## src/rtl/adc_pkt_pkg.sv

```systemverilog
// Shared types and constants for the ADC packet transmitter.
package adc_pkt_pkg;

  typedef enum logic [2:0] {
    ST_IDLE,
    ST_PRE,
    ST_DATA,
    ST_GAP,
    ST_DONE
  } state_e;

  localparam logic [1:0] LEN_216  = 2'b00;
  localparam logic [1:0] LEN_432  = 2'b01;
  localparam logic [1:0] LEN_864  = 2'b10;
  localparam logic [1:0] LEN_1728 = 2'b11;

  // Cycles between the final read and the DONE state (read + pad register + one).
  localparam logic [7:0] DRAIN_CYCLES = 8'd3;

  function automatic logic [10:0] pkt_words(input logic [1:0] code);
    logic [10:0] words;
    case (code)
      LEN_216:  words = 11'd216;
      LEN_432:  words = 11'd432;
      LEN_864:  words = 11'd864;
      LEN_1728: words = 11'd1728;
      default:  words = 11'd216;
    endcase
    return words;
  endfunction

endpackage

```

## src/rtl/adc_pkt_pattern_gen.sv

```systemverilog
// Self-test word counter: cleared at transfer start, advanced per emitted word.
module adc_pkt_pattern_gen #(
  parameter int unsigned DATA_W = 18
) (
  input  logic              clk,
  input  logic              rstn,
  input  logic              clear,
  input  logic              advance,
  output logic [DATA_W-1:0] pattern
);

  logic [DATA_W-1:0] cnt_q, cnt_d;

  always_comb begin
    cnt_d = cnt_q;
    if (clear) begin
      cnt_d = '0;
    end else if (advance) begin
      cnt_d = cnt_q + 1'b1;
    end
  end

  always_ff @(posedge clk or negedge rstn) begin
    if (!rstn) begin
      cnt_q <= '0;
    end else begin
      cnt_q <= cnt_d;
    end
  end

  assign pattern = cnt_q;

endmodule

```

## src/rtl/adc_pkt_tx.sv

```systemverilog
// ADC capture-buffer to pad packet transmitter (IDLE/PRE/DATA/GAP/DONE).
// Optional self-test counter pattern enabled by define ADC_PKT_SELF_TEST_EN.
module adc_pkt_tx
  import adc_pkt_pkg::*;
#(
  parameter int unsigned DATA_W    = 18,
  parameter int unsigned ADDR_W    = 14,
  parameter int unsigned MEM_DEPTH = 13824
) (
  input  logic              clk,
  input  logic              rstn,
  input  logic [1:0]        cfg_data_length,
  input  logic [7:0]        cfg_idle_length,
  input  logic [7:0]        cfg_gap,
  input  logic              cfg_self_test,
  input  logic              capture_start,
  input  logic              capture_again,
  output logic              rd_en,
  output logic [ADDR_W-1:0] rd_addr,
  input  logic [DATA_W-1:0] rd_data,
  output logic [DATA_W-1:0] adc_data,
  output logic              adc_data_valid,
  output logic              busy,
  output logic              done
);

  localparam logic [ADDR_W-1:0] LAST_ADDR = ADDR_W'(MEM_DEPTH - 1);

  state_e            state_q, state_d;
  logic [10:0]       len_q, len_d;
  logic [7:0]        gap_q, gap_d;
  logic [7:0]        cnt_q, cnt_d;
  logic              drain_q, drain_d;
  logic [10:0]       word_q, word_d;
  logic [ADDR_W-1:0] addr_q, addr_d;
  logic              rd_en_q, rd_en_d;
  logic [ADDR_W-1:0] rd_addr_q, rd_addr_d;
  logic              vld_pipe_q, vld_pipe_d;
  logic [DATA_W-1:0] adc_data_q, adc_data_d;
  logic              adc_valid_q, adc_valid_d;
  logic              busy_q, busy_d;
  logic              done_q, done_d;
  logic              start_ok;
  logic [DATA_W-1:0] word_src;

`ifdef ADC_PKT_SELF_TEST_EN
  logic              self_test_q, self_test_d;
  logic [DATA_W-1:0] pattern;

  adc_pkt_pattern_gen #(
    .DATA_W (DATA_W)
  ) u_pattern_gen (
    .clk     (clk),
    .rstn    (rstn),
    .clear   (start_ok),
    .advance (vld_pipe_q),
    .pattern (pattern)
  );

  assign word_src = self_test_q ? pattern : rd_data;
`else
  logic unused_self_test;
  assign unused_self_test = cfg_self_test;
  assign word_src         = rd_data;
`endif

  always_comb begin
    state_d   = state_q;
    len_d     = len_q;
    gap_d     = gap_q;
    cnt_d     = cnt_q;
    drain_d   = drain_q;
    word_d    = word_q;
    addr_d    = addr_q;
    rd_en_d   = 1'b0;
    rd_addr_d = rd_addr_q;
    busy_d    = busy_q;
    done_d    = 1'b0;
    start_ok  = 1'b0;
`ifdef ADC_PKT_SELF_TEST_EN
    self_test_d = self_test_q;
`endif

    case (state_q)
      ST_IDLE: begin
        start_ok = capture_start;
      end
      ST_PRE: begin
        if (cnt_q == 8'd0) begin
          state_d = ST_DATA;
        end else begin
          cnt_d = cnt_q - 8'd1;
        end
      end
      ST_DATA: begin
        rd_en_d   = 1'b1;
        rd_addr_d = addr_q;
        word_d    = word_q + 11'd1;
        // Final read takes priority over a packet boundary; GAP then serves as drain.
        if (addr_q == LAST_ADDR) begin
          state_d = ST_GAP;
          drain_d = 1'b1;
          cnt_d   = DRAIN_CYCLES - 8'd1;
        end else begin
          addr_d = addr_q + 1'b1;
          if (word_q == len_q - 11'd1) begin
            word_d = '0;
            if (gap_q != 8'd0) begin
              state_d = ST_GAP;
              cnt_d   = gap_q - 8'd1;
            end
          end
        end
      end
      ST_GAP: begin
        if (cnt_q == 8'd0) begin
          if (drain_q) begin
            state_d = ST_DONE;
            done_d  = 1'b1;
            busy_d  = 1'b0;
          end else begin
            state_d = ST_DATA;
          end
        end else begin
          cnt_d = cnt_q - 8'd1;
        end
      end
      ST_DONE: begin
        start_ok = capture_start | capture_again;
      end
      default: begin
        state_d = ST_IDLE;
      end
    endcase

    if (start_ok) begin
      len_d   = pkt_words(cfg_data_length);
      gap_d   = cfg_gap;
      addr_d  = '0;
      word_d  = '0;
      drain_d = 1'b0;
      busy_d  = 1'b1;
`ifdef ADC_PKT_SELF_TEST_EN
      self_test_d = cfg_self_test;
`endif
      if (cfg_idle_length == 8'd0) begin
        state_d = ST_DATA;
      end else begin
        state_d = ST_PRE;
        cnt_d   = cfg_idle_length - 8'd1;
      end
    end
  end

  always_comb begin
    vld_pipe_d  = rd_en_q;
    adc_valid_d = vld_pipe_q;
    adc_data_d  = vld_pipe_q ? word_src : '0;
  end

  always_ff @(posedge clk or negedge rstn) begin
    if (!rstn) begin
      state_q     <= ST_IDLE;
      len_q       <= '0;
      gap_q       <= '0;
      cnt_q       <= '0;
      drain_q     <= 1'b0;
      word_q      <= '0;
      addr_q      <= '0;
      rd_en_q     <= 1'b0;
      rd_addr_q   <= '0;
      vld_pipe_q  <= 1'b0;
      adc_data_q  <= '0;
      adc_valid_q <= 1'b0;
      busy_q      <= 1'b0;
      done_q      <= 1'b0;
`ifdef ADC_PKT_SELF_TEST_EN
      self_test_q <= 1'b0;
`endif
    end else begin
      state_q     <= state_d;
      len_q       <= len_d;
      gap_q       <= gap_d;
      cnt_q       <= cnt_d;
      drain_q     <= drain_d;
      word_q      <= word_d;
      addr_q      <= addr_d;
      rd_en_q     <= rd_en_d;
      rd_addr_q   <= rd_addr_d;
      vld_pipe_q  <= vld_pipe_d;
      adc_data_q  <= adc_data_d;
      adc_valid_q <= adc_valid_d;
      busy_q      <= busy_d;
      done_q      <= done_d;
`ifdef ADC_PKT_SELF_TEST_EN
      self_test_q <= self_test_d;
`endif
    end
  end

  assign rd_en          = rd_en_q;
  assign rd_addr        = rd_addr_q;
  assign adc_data       = adc_data_q;
  assign adc_data_valid = adc_valid_q;
  assign busy           = busy_q;
  assign done           = done_q;

endmodule

```

## config.mk

```make
export PLATFORM = ihp-sg13g2
export DESIGN_NAME = adc_pkt_tx
export DESIGN_NICKNAME = d
export VERILOG_FILES = /design/src/rtl/adc_pkt_pkg.sv /design/src/rtl/adc_pkt_pattern_gen.sv /design/src/rtl/adc_pkt_tx.sv
export SDC_FILE = /design/constraint.sdc
export NUM_CORES = 1
export LEC_CHECK = 0
export BUFFER_PORTS_ARGS = -buffer_cell sg13g2_buf_2
export CAP_MARGIN = 30
export CORE_ASPECT_RATIO = 0.8
export CORE_MARGIN = 20
export CORE_UTILIZATION = 35
export DETAILED_ROUTE_END_ITERATION = 8
export GPL_ROUTABILITY_DRIVEN = 0
export PLACE_DENSITY = 0.61
export SLEW_MARGIN = 20
export SYNTH_ARGS = -nofsm -noshare
export SYNTH_HDL_FRONTEND = slang
export SYNTH_SLANG_ARGS = --single-unit
```

## constraint.sdc

```tcl
create_clock -name clk -period 3.2 [get_ports clk]
set_input_delay 0.32 -clock clk [delete_from_list [all_inputs] [get_ports clk]]
set_output_delay 0.32 -clock clk [all_outputs]
set_load 0.02 [all_outputs]
```

## ihp-sg13g2_excerpts/config.mk

```make
# Excerpt of ihp-sg13g2/config.mk
# The design's config.mk overrides what is set with ?=.
export DONT_USE_CELLS += \
sg13g2_lgcp_1 \
sg13g2_sighold \
sg13g2_slgcp_1 \
sg13g2_dfrbp_2
export MIN_ROUTING_LAYER    ?= Metal2
export MAX_ROUTING_LAYER    ?= Metal5
```

## ihp-sg13g2_excerpts/tech.lef

```lef
# Excerpt of ihp-sg13g2/lef/sg13g2_tech.lef
LAYER Metal2
  TYPE ROUTING ;
  DIRECTION VERTICAL ;
  PITCH 0.48 ;
  WIDTH 0.20 ;
END Metal2
LAYER Metal3
  TYPE ROUTING ;
  DIRECTION HORIZONTAL ;
  PITCH 0.42 ;
  WIDTH 0.20 ;
END Metal3
LAYER Metal4
  TYPE ROUTING ;
  DIRECTION VERTICAL ;
  PITCH 0.48 ;
  WIDTH 0.20 ;
END Metal4
LAYER Metal5
  TYPE ROUTING ;
  DIRECTION HORIZONTAL ;
  PITCH 0.42 ;
  WIDTH 0.20 ;
END Metal5
# Excerpt of ihp-sg13g2/lef/sg13g2_stdcell.lef
SITE CoreSite
  CLASS CORE ;
  SIZE 0.48 BY 3.78 ;
END CoreSite
```

## ihp-sg13g2_excerpts/setRC.tcl

```tcl
# Excerpt of ihp-sg13g2/setRC.tcl
# kohm/um and pF/um, for estimates until the routed wires are extracted.
set_layer_rc -layer Metal2 -resistance 2.53519E-03 -capacitance 1.69121E-04
set_layer_rc -layer Metal3 -resistance 1.54329E-03 -capacitance 1.82832E-04
set_layer_rc -layer Metal4 -resistance 6.31424E-04 -capacitance 1.66454E-04
set_layer_rc -layer Metal5 -resistance 6.84051E-04 -capacitance 8.57431E-05
set_wire_rc -signal -resistance 2.07259E-03 -capacitance 1.73072E-04
set_wire_rc -clock -resistance 2.48603E-03 -capacitance 1.44812E-04
```

## ihp-sg13g2_excerpts/cells.lib

```liberty
/* An excerpt, not the whole library; the values are those that the flow read. Cells: for some kinds
   of gate, the type with the most total area after synthesis of the first run. It also covers part
   of the worst setup path after layout of the first run. Delay tables are given for some arcs of
   that path. Where several tables fit an arc's edges, the slowest sets its delay; tables that set
   no delay on this path are left out. Everything else is left out. */
/* ihp-sg13g2/lib/sg13g2_stdcell_typ_1p20V_25C.lib */
library (sg13g2_stdcell_typ_1p20V_25C) {
  delay_model : table_lookup;
  capacitive_load_unit (1,pf);
  leakage_power_unit : "1pW";
  time_unit : "1ns";
  voltage_unit : "1V";
  nom_temperature : 25;
  nom_voltage : 1.2;
  operating_conditions (sg13g2_stdcell_typ_1p20V_25C) {
    process : 1;
    temperature : 25;
    voltage : 1.2;
  }
  lu_table_template (TIMING_DELAY_7x7ds1) {
    variable_1 : input_net_transition;
    variable_2 : total_output_net_capacitance;
  }
  cell (sg13g2_a221oi_1) {
    area : 14.5152;
    pin (Y) {
      direction : "output";
      function : "!((A1*A2)+(B1*B2)+C1)";
      timing () {
        related_pin : "A2";
        timing_sense : negative_unate;
        timing_type : combinational;
        when : "(A1 * B1 * !B2 * !C1)";
        cell_rise (TIMING_DELAY_7x7ds1) {
          index_1 ("0.0186, 0.0966, 0.174, 0.3294, 0.6408, 1.263, 2.5074");
          index_2 ("0.001, 0.0234, 0.039, 0.0648, 0.108, 0.18, 0.3");
          values ( \
            "0.118621, 0.318279, 0.455509, 0.682144, 1.06126, 1.69295, 2.74547", \
            "0.148888, 0.349803, 0.48724, 0.714417, 1.09371, 1.72585, 2.77782", \
            "0.16945, 0.373222, 0.510878, 0.738071, 1.11769, 1.74922, 2.80309", \
            "0.200227, 0.415539, 0.554807, 0.782205, 1.16219, 1.79458, 2.84683", \
            "0.241427, 0.486626, 0.633852, 0.867223, 1.24912, 1.88153, 2.93511", \
            "0.2868, 0.592015, 0.759565, 1.01333, 1.41199, 2.05194, 3.10514", \
            "0.339234, 0.742133, 0.949066, 1.24206, 1.68704, 2.36914, 3.44898" \
          );
        }
      }
    }
    pin (A1) {
      direction : "input";
      capacitance : 0.00296655;
    }
    pin (A2) {
      direction : "input";
      capacitance : 0.00300247;
    }
    pin (B1) {
      direction : "input";
      capacitance : 0.00292453;
    }
    pin (B2) {
      direction : "input";
      capacitance : 0.00302059;
    }
    pin (C1) {
      direction : "input";
      capacitance : 0.0028559;
    }
  }
  cell (sg13g2_and4_1) {
    area : 14.5152;
    pin (X) {
      direction : "output";
      function : "(A*B*C*D)";
      timing () {
        related_pin : "A";
        timing_sense : positive_unate;
        timing_type : combinational;
        cell_rise (TIMING_DELAY_7x7ds1) {
          index_1 ("0.0186, 0.0966, 0.174, 0.3294, 0.6408, 1.263, 2.5074");
          index_2 ("0.001, 0.0234, 0.039, 0.0648, 0.108, 0.18, 0.3");
          values ( \
            "0.113783, 0.19665, 0.242218, 0.314731, 0.434768, 0.634549, 0.966897", \
            "0.14386, 0.227413, 0.2729, 0.345443, 0.465448, 0.665044, 0.997441", \
            "0.168425, 0.252895, 0.298685, 0.371451, 0.491633, 0.691146, 1.02355", \
            "0.205512, 0.291996, 0.338017, 0.410977, 0.531537, 0.730977, 1.06367", \
            "0.258575, 0.351427, 0.397371, 0.469836, 0.589715, 0.788515, 1.12142", \
            "0.332953, 0.439785, 0.486001, 0.559043, 0.678693, 0.87797, 1.20978", \
            "0.438103, 0.566954, 0.618976, 0.693217, 0.813993, 1.01386, 1.3455" \
          );
        }
      }
    }
    pin (A) {
      direction : "input";
      capacitance : 0.00236977;
    }
    pin (B) {
      direction : "input";
      capacitance : 0.00249579;
    }
    pin (C) {
      direction : "input";
      capacitance : 0.00249119;
    }
    pin (D) {
      direction : "input";
      capacitance : 0.00249915;
    }
  }
  cell (sg13g2_dfrbpq_1) {
    area : 48.9888;
    cell_leakage_power : 510.516;
    pin (Q) {
      direction : "output";
      function : "IQ";
    }
    pin (CLK) {
      direction : "input";
      capacitance : 0.00276968;
    }
    pin (D) {
      direction : "input";
      capacitance : 0.00141962;
    }
    pin (RESET_B) {
      direction : "input";
      capacitance : 0.00508666;
    }
    ff (IQ,IQN) {
      clear : "RESET_B'";
      clocked_on : "CLK";
      next_state : "D";
    }
  }
  cell (sg13g2_mux2_1) {
    area : 18.144;
    cell_leakage_power : 246.339;
    pin (X) {
      direction : "output";
      function : "(!S*A0)+(S*A1)";
    }
    pin (A0) {
      direction : "input";
      capacitance : 0.00278055;
    }
    pin (A1) {
      direction : "input";
      capacitance : 0.00288461;
    }
    pin (S) {
      direction : "input";
      capacitance : 0.00505031;
    }
  }
  cell (sg13g2_nor2_1) {
    area : 7.2576;
    cell_leakage_power : 82.9235;
    pin (Y) {
      direction : "output";
      function : "!(A+B)";
    }
    pin (A) {
      direction : "input";
      capacitance : 0.00304068;
    }
    pin (B) {
      direction : "input";
      capacitance : 0.00291906;
    }
  }
  cell (sg13g2_o21ai_1) {
    area : 9.072;
    cell_leakage_power : 126.64;
    pin (Y) {
      direction : "output";
      function : "!((A1+A2)*B1)";
    }
    pin (A1) {
      direction : "input";
      capacitance : 0.00337155;
    }
    pin (A2) {
      direction : "input";
      capacitance : 0.0033406;
    }
    pin (B1) {
      direction : "input";
      capacitance : 0.00320963;
    }
  }
  cell (sg13g2_xnor2_1) {
    area : 14.5152;
    cell_leakage_power : 194.767;
    pin (Y) {
      direction : "output";
      function : "!(A^B)";
    }
    pin (A) {
      direction : "input";
      capacitance : 0.00562179;
    }
    pin (B) {
      direction : "input";
      capacitance : 0.00508831;
    }
  }
}
```

# Yosys cells after proc, flatten, opt, wreduce, memory -nomap -nowiden

Index checks and enable logic that the tools add are counted.

Logic and storage cells: 89
Output and inout port bits: 36
Register bits after elaboration: 93

Multiplexer cells: 37
Add/sub/neg operators: 6
Reduce and logical (&&, ||, !) cells: 16
Eq/ne operators: 15
Bitwise logic cells: 1

Operator list:

| operator                                            | count |
|---|---|
| 2-to-1 mux 8 bit                                    | 6 |
| 2-to-1 mux 11 bit                                   | 4 |
| one-hot mux 11 bit (4 select lines)                 | 1 |
| 2-to-1 mux 14 bit                                   | 3 |
| subtractor 8 x 1 -> 8 bit, second input constant    | 3 |
| 2-to-1 mux 3 bit                                    | 7 |
| 2-to-1 mux 18 bit                                   | 1 |
| logical NOT 8 bit                                   | 2 |
| one-hot mux 8 bit (2 select lines)                  | 1 |
| adder 14 x 1 -> 14 bit, second input constant       | 1 |
| equality test 14 bit, second input constant         | 1 |
| one-hot mux 3 bit (4 select lines)                  | 1 |
| adder 11 x 1 -> 11 bit, second input constant       | 1 |
| equality test 11 bit                                | 1 |
| 2-to-1 mux 1 bit                                    | 11 |
| subtractor 11 x 1 -> 11 bit, second input constant  | 1 |
| nonzero test 2 bit                                  | 5 |
| != test 4 bit, second input constant                | 2 |
| nonzero test 8 bit                                  | 1 |
| equality test 3 x 2 -> 1 bit, second input constant | 2 |
| != test 3 bit, second input constant                | 2 |
| AND reduction 5 bit                                 | 1 |
| equality test 2 bit, second input constant          | 2 |
| AND reduction 2 bit                                 | 2 |
| 12 further kinds                                    | 13 |

# Depth between registers and ports, before layout

Gate-level depths: netlist of the first run.

Depth in word-level cells: 7
Gate-level depth with buffers: 11

# Least setup slack after synthesis of the first run

No wires, ideal clock.

Path type: input to register
From: input port cfg_idle_length[0]
To: register cnt_q[1]
Path slack: 1.764 ns
Path buffers: 2
Cell stages on the path: 9
Arrival: 1.301 ns
Required time: 3.065 ns
Path through: or4_1 -> buf_2 -> nor4_1 -> nor2_1 -> buf_4 -> a21o_1 -> o21ai_1 -> nor2b_1 -> a22oi_1

Longest elaborated chain between the ends: 3
Elaborated cells on any way between the ends: 4
Classes of those cells: add/sub (1); mux (2); reduce/logical (1)

RTL lines:

| element                                                               | RTL line                             | text |
|---|---|---|
| start, declared                                                       | adc_pkt_tx.sv:13                     | `input logic [7:0] cfg_idle_length,` |
| subtractor 8 x 1 -> 8 bit / logical NOT 8 bit (equally long branches) | adc_pkt_tx.sv:150, adc_pkt_tx.sv:146 |  |
| 2-to-1 mux 8 bit (*)                                                  | adc_pkt_tx.sv:146                    | `if (cfg_idle_length == 8'd0) begin` |
| 2-to-1 mux 8 bit (*)                                                  | adc_pkt_tx.sv:136                    | `if (start_ok) begin` |
| net cnt_d[1]                                                          | adc_pkt_tx.sv:32                     | `logic [7:0] cnt_q, cnt_d;` |
| end signal, assigned                                                  | adc_pkt_tx.sv:184                    | `cnt_q <= cnt_d;` |
| end, declared                                                         | adc_pkt_tx.sv:32                     |  |

Mark *: on every way through the listed nets, which the timed path passes. The rest lies on a longest branch.
A chain may end at the register's enable or synchronous reset.

# Worst setup path after layout of the first run

From: register len_q[9]
To: register cnt_q[6]

Longest elaborated chain between the ends: 7

RTL lines:

| element                                | RTL line          | text |
|---|---|---|
| start, declared                        | adc_pkt_tx.sv:30  | `logic [10:0] len_q, len_d;` |
| start signal, assigned                 | adc_pkt_tx.sv:182 | `len_q <= len_d;` |
| subtractor 11 x 1 -> 11 bit (*)        | adc_pkt_tx.sv:106 | `if (word_q == len_q - 11'd1) begin` |
| equality test 11 bit (*)               | adc_pkt_tx.sv:106 |  |
| 2-to-1 mux 8 bit (*)                   | adc_pkt_tx.sv:106 |  |
| 2-to-1 mux 8 bit (*)                   | adc_pkt_tx.sv:100 | `if (addr_q == LAST_ADDR) begin` |
| one-hot mux 8 bit (2 select lines) (*) | adc_pkt_tx.sv:84  | `case (state_q)` |
| 2-to-1 mux 8 bit                       | adc_pkt_tx.sv:146 |  |
| 2-to-1 mux 8 bit (*)                   | adc_pkt_tx.sv:136 |  |
| net cnt_d[6]                           | adc_pkt_tx.sv:32  |  |

Marks and branches as above.

# Cells and area after synthesis of the first run, for the excerpt's cell types

Instances and area:

| cell type        | count | area of all instances (sq um) |
|---|---|---|
| dfrbpq_1         | 89    | 4360.0 |
| mux2_1           | 24    | 435.5 |
| nor2_1           | 42    | 304.8 |
| xnor2_1          | 19    | 275.8 |
| o21ai_1          | 27    | 244.9 |
| a221oi_1         | 8     | 116.1 |
| and4_1           | 3     | 43.5 |
| other types (27) | 221   | 2207.9 |
| all cells        | 433   | 7988.6 |

# Worst setup path after layout of the first run, arc by arc

Loads are pin plus wire capacitance. Wire resistance can move a delay away from a plain table lookup.

Path type: register to register
Launch clock arrival: 0.2922 ns

Arcs:

| cell type | pins     | edge in and out | wire delay to the input (ns) | slew at the input (ns) | fanout | load capacitance (pF) | arc delay (ns) | arrival at the output (ns) |
|---|---|---|---|---|---|---|---|---|
| dfrbpq_1  | CLK to Q | rise to rise    | 0.0000                       | 0.0275                 | 3      | 0.0212                | 0.2193         | 0.5115 |
| xor2_1    | A to X   | rise to rise    | 0.0003                       | 0.0932                 | 8      | 0.0319                | 0.2893         | 0.8011 |
| and4_1    | A to X   | rise to rise    | 0.0004                       | 0.2829                 | 1      | 0.0059                | 0.2133         | 1.0148 |
| nor4_1    | C to Y   | rise to fall    | 0.0001                       | 0.0547                 | 1      | 0.0055                | 0.0550         | 1.0699 |
| a221oi_1  | A2 to Y  | fall to rise    | 0.0001                       | 0.0598                 | 3      | 0.0237                | 0.3372         | 1.4072 |
| buf_1     | A to X   | rise to rise    | 0.0008                       | 0.3491                 | 8      | 0.0405                | 0.2528         | 1.6607 |
| mux2_2    | S to X   | rise to fall    | 0.0008                       | 0.1713                 | 1      | 0.0036                | 0.2184         | 1.8799 |
| nand3_1   | A to Y   | fall to rise    | 0.0000                       | 0.0383                 | 1      | 0.0052                | 0.0444         | 1.9243 |
| a22oi_1   | A2 to Y  | rise to fall    | 0.0001                       | 0.0597                 | 1      | 0.0021                | 0.0691         | 1.9934 |

Arrival: 1.9934 ns
Required time: 3.3641 ns
Path slack: 1.3707 ns

==> out/qor.txt, run 1 <==
=================================================================================
Detailed-router iteration count before antenna repair                           4
1st-iter DRT viols                                                            119
Number of max-fanout violations in the final report                             1
Critical path launch point type                                          register
# setup viols final                                                             0
Critical-path maximum fanout                                                    8
PostCTS Resize Cnt                                                              0
Place WS                                                                  1.34 ns
Fillers                                                                      1321
GRT Total Usage                                                             5.42%
Top-level port count                                                           77
Simple-gate share of the synthesized area                                   20.8%
Combinational family with the most area after synthesis              simple AND/OR/NAND/NOR gates
Dpl cell area                                                        0.00861 sq mm
Max-slew violations                                                             0
Post-route ant nets                                                             0
Width of the chip                                                          209 um
Proportion of synthesized area in mux cells                                 6.45%
Share of cells above drive strength 1                                       19.4%
Initial antenna violation count                                                 0
Detailed-placement wirelength estimate                                    11.2 mm
Startpoint-to-endpoint class of the critical path                         reg2reg
Ratio of final minimum period to clock period                               57.2%
Synth Flop Type                                                          dfrbpq_1
Final net count                                                               567
DIE HEIGHT                                                                 175 um
Worst-Skew Late Latency                                                   0.29 ns
Sort of element at the end of the critical path                          register
Clock skew after layout                                                0.00418 ns
Total power of the final layout                                           4.46 mW
Wirelength, routed                                                        14.5 mm
Wire length of the first global-routing pass                              23.1 mm
Cell class contributing the biggest share of worst-path delay        compound AO/OA/AOI/OAI gates
Finished layout cell area                                            0.00940 sq mm
Peak supply drop                                                          6.89 mV
Via count of the first global-routing pass                                   3506
Buffers on Ports                                                               75
Sinks on Clock Net                                                             89
Longest individual stage delay on the worst path                          0.34 ns
Nets in the synthesized netlist                                               474
Failing checks                                                       fanout limit
Synthesis-stage register bit count                                             89
Leakage power figure                                                       868 nW
Post-route setup TNS                                                         0 ns
Actual slew at the worst max-slew pin                                    0.595 ns
Xor/xnor cell area share of the yosys netlist                               6.72%
Run status                                                           finished, violations left
Root buffer cell                                                            buf_8
Via-per-instance ratio                                                       6.25
Die footprint                                                        0.0366 sq mm
Peak clock frequency supported by timing                                0.547 GHz
Maximum buffer depth of the clock tree                                          2
Data required time at the worst endpoint                                  3.36 ns
Most frequent cells in the layout                                    dfrbpq_1 (89), buf_2 (75), nor2_1 (42), o21ai_1 (27), buf_1 (27)
Ys Warns                                                                        1
Leading cell type in the layout, fill and taps excluded                  dfrbpq_1
# hold bufs at CTS                                                              0
Detail-routed net length per standard cell                                27.3 um
Number of H-tree branching levels                                               4
Area of the mapped netlist                                           0.00799 sq mm
Synthesized instance count                                                    433
Max-cap violation count                                                         0
Area Growth Syn to Fin                                                      17.6%
Power Density                                                         474 mW/mm^2
Number of antenna repair diodes                                                 0
Kind of path behind the tightest hold check                                in2reg
Cell variety after synth                                                       34
Signal arrival time at the worst endpoint                                 1.99 ns
Core box area                                                        0.0223 sq mm
Average cell area after synthesis                                      18.4 sq um
Area fraction in compound gates after synthesis                             7.67%
Slowest cell on the critical path                                        a221oi_1
Vias after detailed routing                                                  3318
Setup WS post-layout                                                      1.37 ns
Worst-case headroom to the max-slew limit                                   76.3%
Buffers inserted during post-CTS setup optimization                             0
Final hold violation count                                                      0
Total congestion overflow after global routing                                  0
Number of buffer and inverter instances along the worst setup path              1
Critical Path, Cell by Cell                                          xor2_1 > and4_1 > nor4_1 > a221oi_1 > buf_1 > mux2_2 > nand3_1 > a22oi_1
Starting density of the core                                                35.8%
TritonCTS clock tree                                                        built
Number of well taps                                                             0
Clock period minus worst slack                                            1.83 ns
Maximum number of pins on one net before global-route repair                   17
Share of synthesized area occupied by flip-flops and latches                54.6%
Setup repair after global routing missed its margin                         false
Register clock-pin slew on the reported worst setup and hold paths        0.03 ns
CTS Buf Count                                                                  17
Core Rows                                                                      35
Post-route DRC                                                                  0
=================================================================================
## where the power goes
group	switching (mW)	total, mW	internal, mW
sequential	0.233	2.32	2.09
combinational	0.528	1.04	0.516
clock	0.338	1.09	0.754
## kinds of logic after synthesis
kind of cell	after synthesis
mux	28
buf+inv	37
compound gates	59
simple gates	183
xor+xnor	37
flops	89
## metal layers
layer   routed length [um]  part of all wire, %  global-route usage, %
Metal2                7230                   50                   12.4
Metal3                7050                   49                   9.61
Metal4                 187                  1.3                      0
Metal5                   0                    0                      0
## metrics by stage
stage                     util [%]  hold WS [ns]  std cells
after floorplan                  -         0.191        433
after global placement        38.6         0.198        507
after detailed placement      38.6         0.208        507
after CTS                     42.2         0.153        531
after global routing          42.2         0.147        531
final                         42.2         0.176        531
## state kept, by name (all words and copies together) (netlist names)
signal,cells
cnt_q,8
state_q,3
done,1
rd_addr,14
gap_q,8
word_q,11
rd_en,1
adc_data_valid,1
drain_q,1
len_q,7
addr_q,14
busy,1
adc_data,18
adc_valid_d,1
## path summary, 6_finish.rpt
check / cells past startpoint / from / slack (ns) / end
worst max register to register: 8 / len_q[9]$_DFFE_PN0P_ / 1.37 / cnt_q[6]$_DFF_PN0_
worst min-delay path: 2 / rd_data[16] / 0.18 / adc_data[16]$_DFF_PN0_
worst min register to register: 0 / rd_en$_DFF_PN0_ / 0.21 / adc_valid_d$_DFF_PN0_
min in group asynchronous: 1 / rstn / 0.23 / rd_addr[2]$_DFFE_PN0P_
worst max-delay path: 8 / len_q[9]$_DFFE_PN0P_ / 1.37 / cnt_q[6]$_DFF_PN0_
max in group asynchronous: 5 / rstn / 2.07 / len_q[4]$_DFFE_PN0P_
## cells in the mapped netlist, types with 2 or more instances
master | number | share of area [%]
a21o_1 | 7 | 1.1
a21oi_1 | 12 | 1.4
a221oi_1 | 8 | 1.5
a22oi_1 | 5 | 0.68
and2_1 | 26 | 3.0
and3_1 | 4 | 0.64
and4_1 | 3 | 0.55
buf_1 | 15 | 1.4
buf_2 | 8 | 0.91
buf_4 | 5 | 0.91
dfrbpq_1 | 89 | 55
inv_1 | 8 | 0.55
mux2_1 | 24 | 5.5
mux2_2 | 4 | 1.0
nand2_1 | 25 | 2.3
nand2b_1 | 11 | 1.2
nand3_1 | 13 | 1.5
nand3b_1 | 2 | 0.32
nand4_1 | 3 | 0.41
nor2_1 | 42 | 3.8
nor2b_1 | 15 | 1.7
nor3_1 | 10 | 1.1
nor3_2 | 3 | 0.61
nor4_1 | 12 | 1.6
o21ai_1 | 27 | 3.1
or2_1 | 8 | 0.91
or3_1 | 2 | 0.32
xnor2_1 | 19 | 3.5
xor2_1 | 18 | 3.3
## layout make-up
type	count	area [sq um]	share of cell area [%]
clock inverter	7	38.1	0.405
multi-input combinational	307	3320	35.4
clock buffer	17	749	7.97
sequential	89	4360	46.4
inverter	9	50.8	0.541
timing repair buffer	102	876	9.32
Power figures use the tool's default switching activity.
==> run 2: changes to the inputs <==
Clock period 3.2 ns to 1.7 ns, I/O delays scaled along.
==> run 2 against run 1 <==
The run still ends with fanout limit unresolved. Clock power is 91% higher. Maximum frequency is 15% higher. Worst hold slack worse by 0.15 ns. Critical path type unchanged. Worst setup slack worse by 1.3 ns. Clock-buffer cell count stayed put. Combinational power is 97% higher.
==> out/qor.txt, run 2 (synthesized netlist as in run 1, its figures left out) <==
==================================================================================
Setup repair after global routing missed its margin                          false
Critical path launch point type                                           register
Cell class contributing the biggest share of worst-path delay         simple AND/OR/NAND/NOR gates
Signal arrival time at the worst endpoint                                  1.76 ns
Sequential fraction of design power                                          51.3%
Portion of total power attributed to the clock network                       24.5%
Leading cell type in the layout, fill and taps excluded                   dfrbpq_1
Max-cap violation count                                                          0
Detailed-placement wirelength estimate                                     11.5 mm
Sinks on Clock Net                                                              89
Maximum buffer depth of the clock tree                                           2
Actual slew at the worst max-slew pin                                     0.346 ns
Critical-path maximum fanout                                                     8
GRT Total Usage                                                              5.52%
1st-iter DRT viols                                                             141
Core Rows                                                                       35
Comb power frac                                                              24.2%
Post-route DRC                                                                   0
Sort of element at the end of the critical path                           register
Vias after detailed routing                                                   3441
Total congestion overflow after global routing                                   0
Net switching power                                                        2.12 mW
Kind of path behind the tightest hold check                                 in2reg
Width of the chip                                                           209 um
Wire length of the first global-routing pass                               23.2 mm
Detailed-router iteration count before antenna repair                            4
Share of cells above drive strength 1                                        19.5%
DIE HEIGHT                                                                  175 um
Fraction of power spent switching nets                                       25.0%
Post-route ant nets                                                              0
Max-slew violations                                                              0
Post-route setup TNS                                                          0 ns
Number of well taps                                                              0
Finished layout cell area                                             0.00967 sq mm
CTS Buf Count                                                                   17
Buffers on Ports                                                                75
Leakage power figure                                                        853 nW
Clock period minus worst slack                                             1.59 ns
Startpoint-to-endpoint class of the critical path                          reg2reg
Peak supply drop                                                           12.0 mV
Via-per-instance ratio                                                        6.17
Starting density of the core                                                 35.8%
Longest individual stage delay on the worst path                           0.23 ns
Wirelength, routed                                                         14.9 mm
Total power of the final layout                                            8.48 mW
Die footprint                                                         0.0366 sq mm
TritonCTS clock tree                                                         built
Critical Path, Cell by Cell                                           or3_1 > nor4_1 > nor4_1 > a221oi_1 > buf_2 > buf_2 > mux2_2 > nand3_1 > a22oi_1
Flip-flop count of the largest register, all copies and words added             18
Maximum number of pins on one net before global-route repair                    17
Failing checks                                                        fanout limit
Most frequent cells in the layout                                     dfrbpq_1 (89), buf_2 (79), buf_1 (43), nor2_1 (42), o21ai_1 (27)
Via count of the first global-routing pass                                    3583
Worst-Skew Late Latency                                                    0.29 ns
Internal portion of total power                                            6.36 mW
Power Density                                                          876 mW/mm^2
Fillers                                                                       1316
# setup viols final                                                              0
Worst-case headroom to the max-slew limit                                    86.2%
Run status                                                            finished, violations left
Util after Layout                                                            43.4%
Register clock-pin slew on the reported worst setup and hold paths         0.03 ns
Number of antenna repair diodes                                                  0
Data required time at the worst endpoint                                   1.87 ns
Final hold violation count                                                       0
Number of H-tree branching levels                                                4
Final net count                                                                594
Place WS                                                               -0.00349 ns
Setup WS post-layout                                                      0.112 ns
Detail-routed net length per standard cell                                 26.7 um
Top-level port count                                                            77
Ratio of final minimum period to clock period                                93.4%
Number of max-fanout violations in the final report                              1
Clock skew after layout                                                 0.00557 ns
Initial antenna violation count                                                  0
Peak clock frequency supported by timing                                 0.630 GHz
Area Growth Syn to Fin                                                       21.1%
Number of buffer and inverter instances along the worst setup path               2
Slowest cell on the critical path                                         dfrbpq_1
Root buffer cell                                                             buf_8
Core box area                                                         0.0223 sq mm
Dpl cell area                                                         0.00877 sq mm
==================================================================================
[run 2: stage by stage]
| stage | instances | hold WS [ns] |
|---|---|---|
| after floorplan | 433 | 0.191 |
| after global placement | 527 | 0.199 |
| after detailed placement | 527 | 0.213 |
| after CTS | 551 | 0.00366 |
| after global routing | 558 | 0.000340 |
| final | 558 | 0.0298 |
[run 2: area by class of cell]
| type | instances | area, sq um | share of cell area, % |
|---|---|---|---|
| Inverter | 9 | 50.8 | 0.525 |
| Multi-Input combinational cell | 307 | 3330 | 34.5 |
| Timing Repair Buffer | 129 | 1140 | 11.8 |
| Sequential cell | 89 | 4360 | 45.1 |
| Clock inverter | 7 | 38.1 | 0.394 |
| Clock buffer | 17 | 749 | 7.75 |
[run 2: power groups by stage]
stage               sequential, mW  combinational [mW]  clock, mW
floorplan                     4.35                1.42          0
global placement              4.35                1.99          0
finish                        4.35                2.05       2.08
detailed placement            4.38                2.03          0
CTS                           4.36                2.04       2.12
global route                  4.43                2.25       2.21
[run 2: path summary, 6_finish.rpt]
path                       slack (ns)  cells after the start                      to                 start
max                              0.11                      9      cnt_q[6]$_DFF_PN0_  len_q[3]$_DFFE_PN0P_
min                              0.03                      2  adc_data[12]$_DFF_PN0_           rd_data[12]
max reg2reg                      0.11                      9      cnt_q[6]$_DFF_PN0_  len_q[3]$_DFFE_PN0P_
min reg2reg                      0.22                      0   adc_valid_d$_DFF_PN0_       rd_en$_DFF_PN0_
max in group asynchronous        1.04                      3   word_q[2]$_DFFE_PN0P_                  rstn
min in group asynchronous        0.12                      1   addr_q[9]$_DFFE_PN0P_                  rstn
[run 2: repair_timing]
item,4_1_cts,5_1_grt
setup buffers,0,1
setup endpoints to repair,0,10
hold endpoints to repair,0,6
hold buffers,0,6
gates resized for setup,0,3
[run 2: routing by layer]
layer | up-vias | global-route usage, % | routed length [um]
Metal1 | 1797 | - | -
Metal5 | - | 0 | 6
Metal2 | 1576 | 12.2 | 7120
Metal4 | 2 | 0 | 325
Metal3 | 66 | 10.0 | 7420
==> run 3: changes to the inputs <==
Settings changed: CELL_PAD_IN_SITES_DETAIL_PLACEMENT from default to 1, CELL_PAD_IN_SITES_GLOBAL_PLACEMENT from default to 2, PLACE_DENSITY 0.61 to 0.82.
==> run 3 against run 2 <==
The run still ends with fanout limit unresolved. First-iteration DRC count fell by 26%. Sequential share of layout area rose by 0.41 points. Worst hold slack got worse by 0.0036 ns. Critical endpoint is now state_q[1]$_DFFE_PN0P_. Largest cell class unchanged. Largest power group unchanged. Highest routed layer is now Metal4.
==> out/qor.txt, run 3 (synthesized netlist as in run 1, its figures left out) <==
==================================================================================
Number of antenna repair diodes                                                  0
Max-cap violation count                                                          0
Final hold violation count                                                       0
Via count of the first global-routing pass                                    3701
Area used by multi-input combinational logic                          0.00336 sq mm
Total instance count after detailed placement                                  521
Post-route ant nets                                                              0
Most frequent CP cell                                                       nor4_1
Critical path launch point type                                           register
Worst-Skew Late Latency                                                    0.29 ns
Width of the chip                                                           209 um
Core Rows                                                                       35
Share of cells above drive strength 1                                        21.2%
Total congestion overflow after global routing                                   0
Critical Path, Cell by Cell                                           or3_1 > nor4_1 > nor4_1 > a221oi_1 > buf_2 > nand2_2 > a21o_1 > mux2_1
Most frequent cells in the layout                                     dfrbpq_1 (84), buf_2 (79), nor2_1 (42), buf_1 (41), o21ai_1 (27)
Startpoint-to-endpoint class of the critical path                          reg2reg
Number of buffer and inverter instances along the worst setup path               1
Detail-routed net length per standard cell                                 27.9 um
Ratio of final minimum period to clock period                                94.0%
Cell class contributing the biggest share of worst-path delay         simple AND/OR/NAND/NOR gates
Maximum number of pins on one net before global-route repair                    17
Worst-case headroom to the max-slew limit                                    86.1%
Leading cell type in the layout, fill and taps excluded                   dfrbpq_1
Leakage power figure                                                        808 nW
Peak clock frequency supported by timing                                 0.626 GHz
Register clock-pin slew on the reported worst setup and hold paths         0.03 ns
1st-iter DRT viols                                                             105
Detailed-router iteration count before antenna repair                            4
Vias after detailed routing                                                   3328
Sort of element at the end of the critical path                           register
Core box area                                                         0.0223 sq mm
TritonCTS clock tree                                                         built
Wirelength, routed                                                         15.4 mm
Power Density                                                          888 mW/mm^2
Detailed-placement wirelength estimate                                     12.0 mm
Slowest cell on the critical path                                            or3_1
Signal arrival time at the worst endpoint                                  1.77 ns
Sinks on Clock Net                                                              89
Longest individual stage delay on the worst path                           0.23 ns
Clock skew after layout                                                 0.00333 ns
Sequential cell area                                                  0.00437 sq mm
Maximum buffer depth of the clock tree                                           2
CTS Buf Count                                                                   17
Finished layout cell area                                             0.00961 sq mm
DIE HEIGHT                                                                  175 um
Starting density of the core                                                 35.8%
Root buffer cell                                                             buf_8
Via-per-instance ratio                                                        6.04
# hold bufs at CTS                                                               0
Initial antenna violation count                                                  0
GRT Total Usage                                                              5.67%
Area Growth Syn to Fin                                                       20.3%
Actual slew at the worst max-slew pin                                     0.349 ns
Number of H-tree branching levels                                                4
Final net count                                                                587
Number of well taps                                                              0
Run status                                                            finished, violations left
Peak supply drop                                                           6.34 mV
Die footprint                                                         0.0366 sq mm
Failing checks                                                        fanout limit
Count of non-filler cells in the finished layout                               551
Buffers on Ports                                                                75
Clock period minus worst slack                                             1.60 ns
Critical-path maximum fanout                                                     6
Post-route DRC                                                                   0
Data required time at the worst endpoint                                   1.88 ns
Kind of path behind the tightest hold check                                 in2reg
Fillers                                                                       1475
# setup viols final                                                              0
Number of max-fanout violations in the final report                              1
Dpl cell area                                                         0.00872 sq mm
Flip-flop count of the largest register, all copies and words added             18
Top-level port count                                                            77
Wire length of the first global-routing pass                               23.9 mm
Max-slew violations                                                              0
==================================================================================
run 3: changes by cell type in the layout (fill, tap and decap cells not counted), sizes merged:
cell         delta
buf             -1
dlygate4sd3     -6
run 3: worst paths after layout:
check	start	endpoint	slack (ns)	depth (start not counted)
setup / recovery	len_q[3]$_DFFE_PN0P_	state_q[1]$_DFFE_PN0P_	0.10	8
hold / removal	rd_data[16]	adc_data[16]$_DFF_PN0_	0.03	2
setup reg to reg	len_q[3]$_DFFE_PN0P_	state_q[1]$_DFFE_PN0P_	0.10	8
hold reg to reg	rd_en$_DFF_PN0_	adc_valid_d$_DFF_PN0_	0.22	0
max in group asynchronous	rstn	word_q[3]$_DFFE_PN0P_	1.01	3
min in group asynchronous	rstn	gap_q[2]$_DFFE_PN0P_	0.12	1
run 3: repair_timing:
item                       CTS  global route
setup endpoints to repair    0            10
setup buffers                0             6
gates resized for setup      0             9
hold endpoints to repair     0             0
run 3: through the flow:
stage          util (%)  setup WS (ns)  power [mW]  setup TNS (ns)  hold slack [ns]
6_report           43.1          0.102        8.53               0           0.0261
2_1_floorplan         -          0.276        5.78               0            0.191
5_1_grt            43.1        -0.0129        8.95         -0.0369         0.000668
3_3_place_gp       39.1          0.106        6.35               0            0.205
4_1_cts            42.7         0.0374        8.54               0          0.00490
3_5_place_dp       39.1         0.0569        6.43               0            0.210
run 3: report_power, final:
part           internal [mW]  switching [mW]
logic                   1.02            1.05
registers               3.94           0.445
clock network           1.42           0.662
run 3: cell type report:
cell class / instances / area share [%]
timing repair buffer: 122 / 10.9
multi-input combinational: 307 / 34.9
inverter: 9 / 0.529
clock inverter: 7 / 0.397
sequential: 89 / 45.5
clock buffer: 17 / 7.80
run 3: per-layer routing:
layer / up-vias / wire length, um / track usage (%)
Metal1: 1778 / - / -
Metal2: 1535 / 8080 / 13.1
Metal3: 15 / 7270 / 9.91
Metal4: 0 / 35 / 0
Metal5: - / 0 / 0
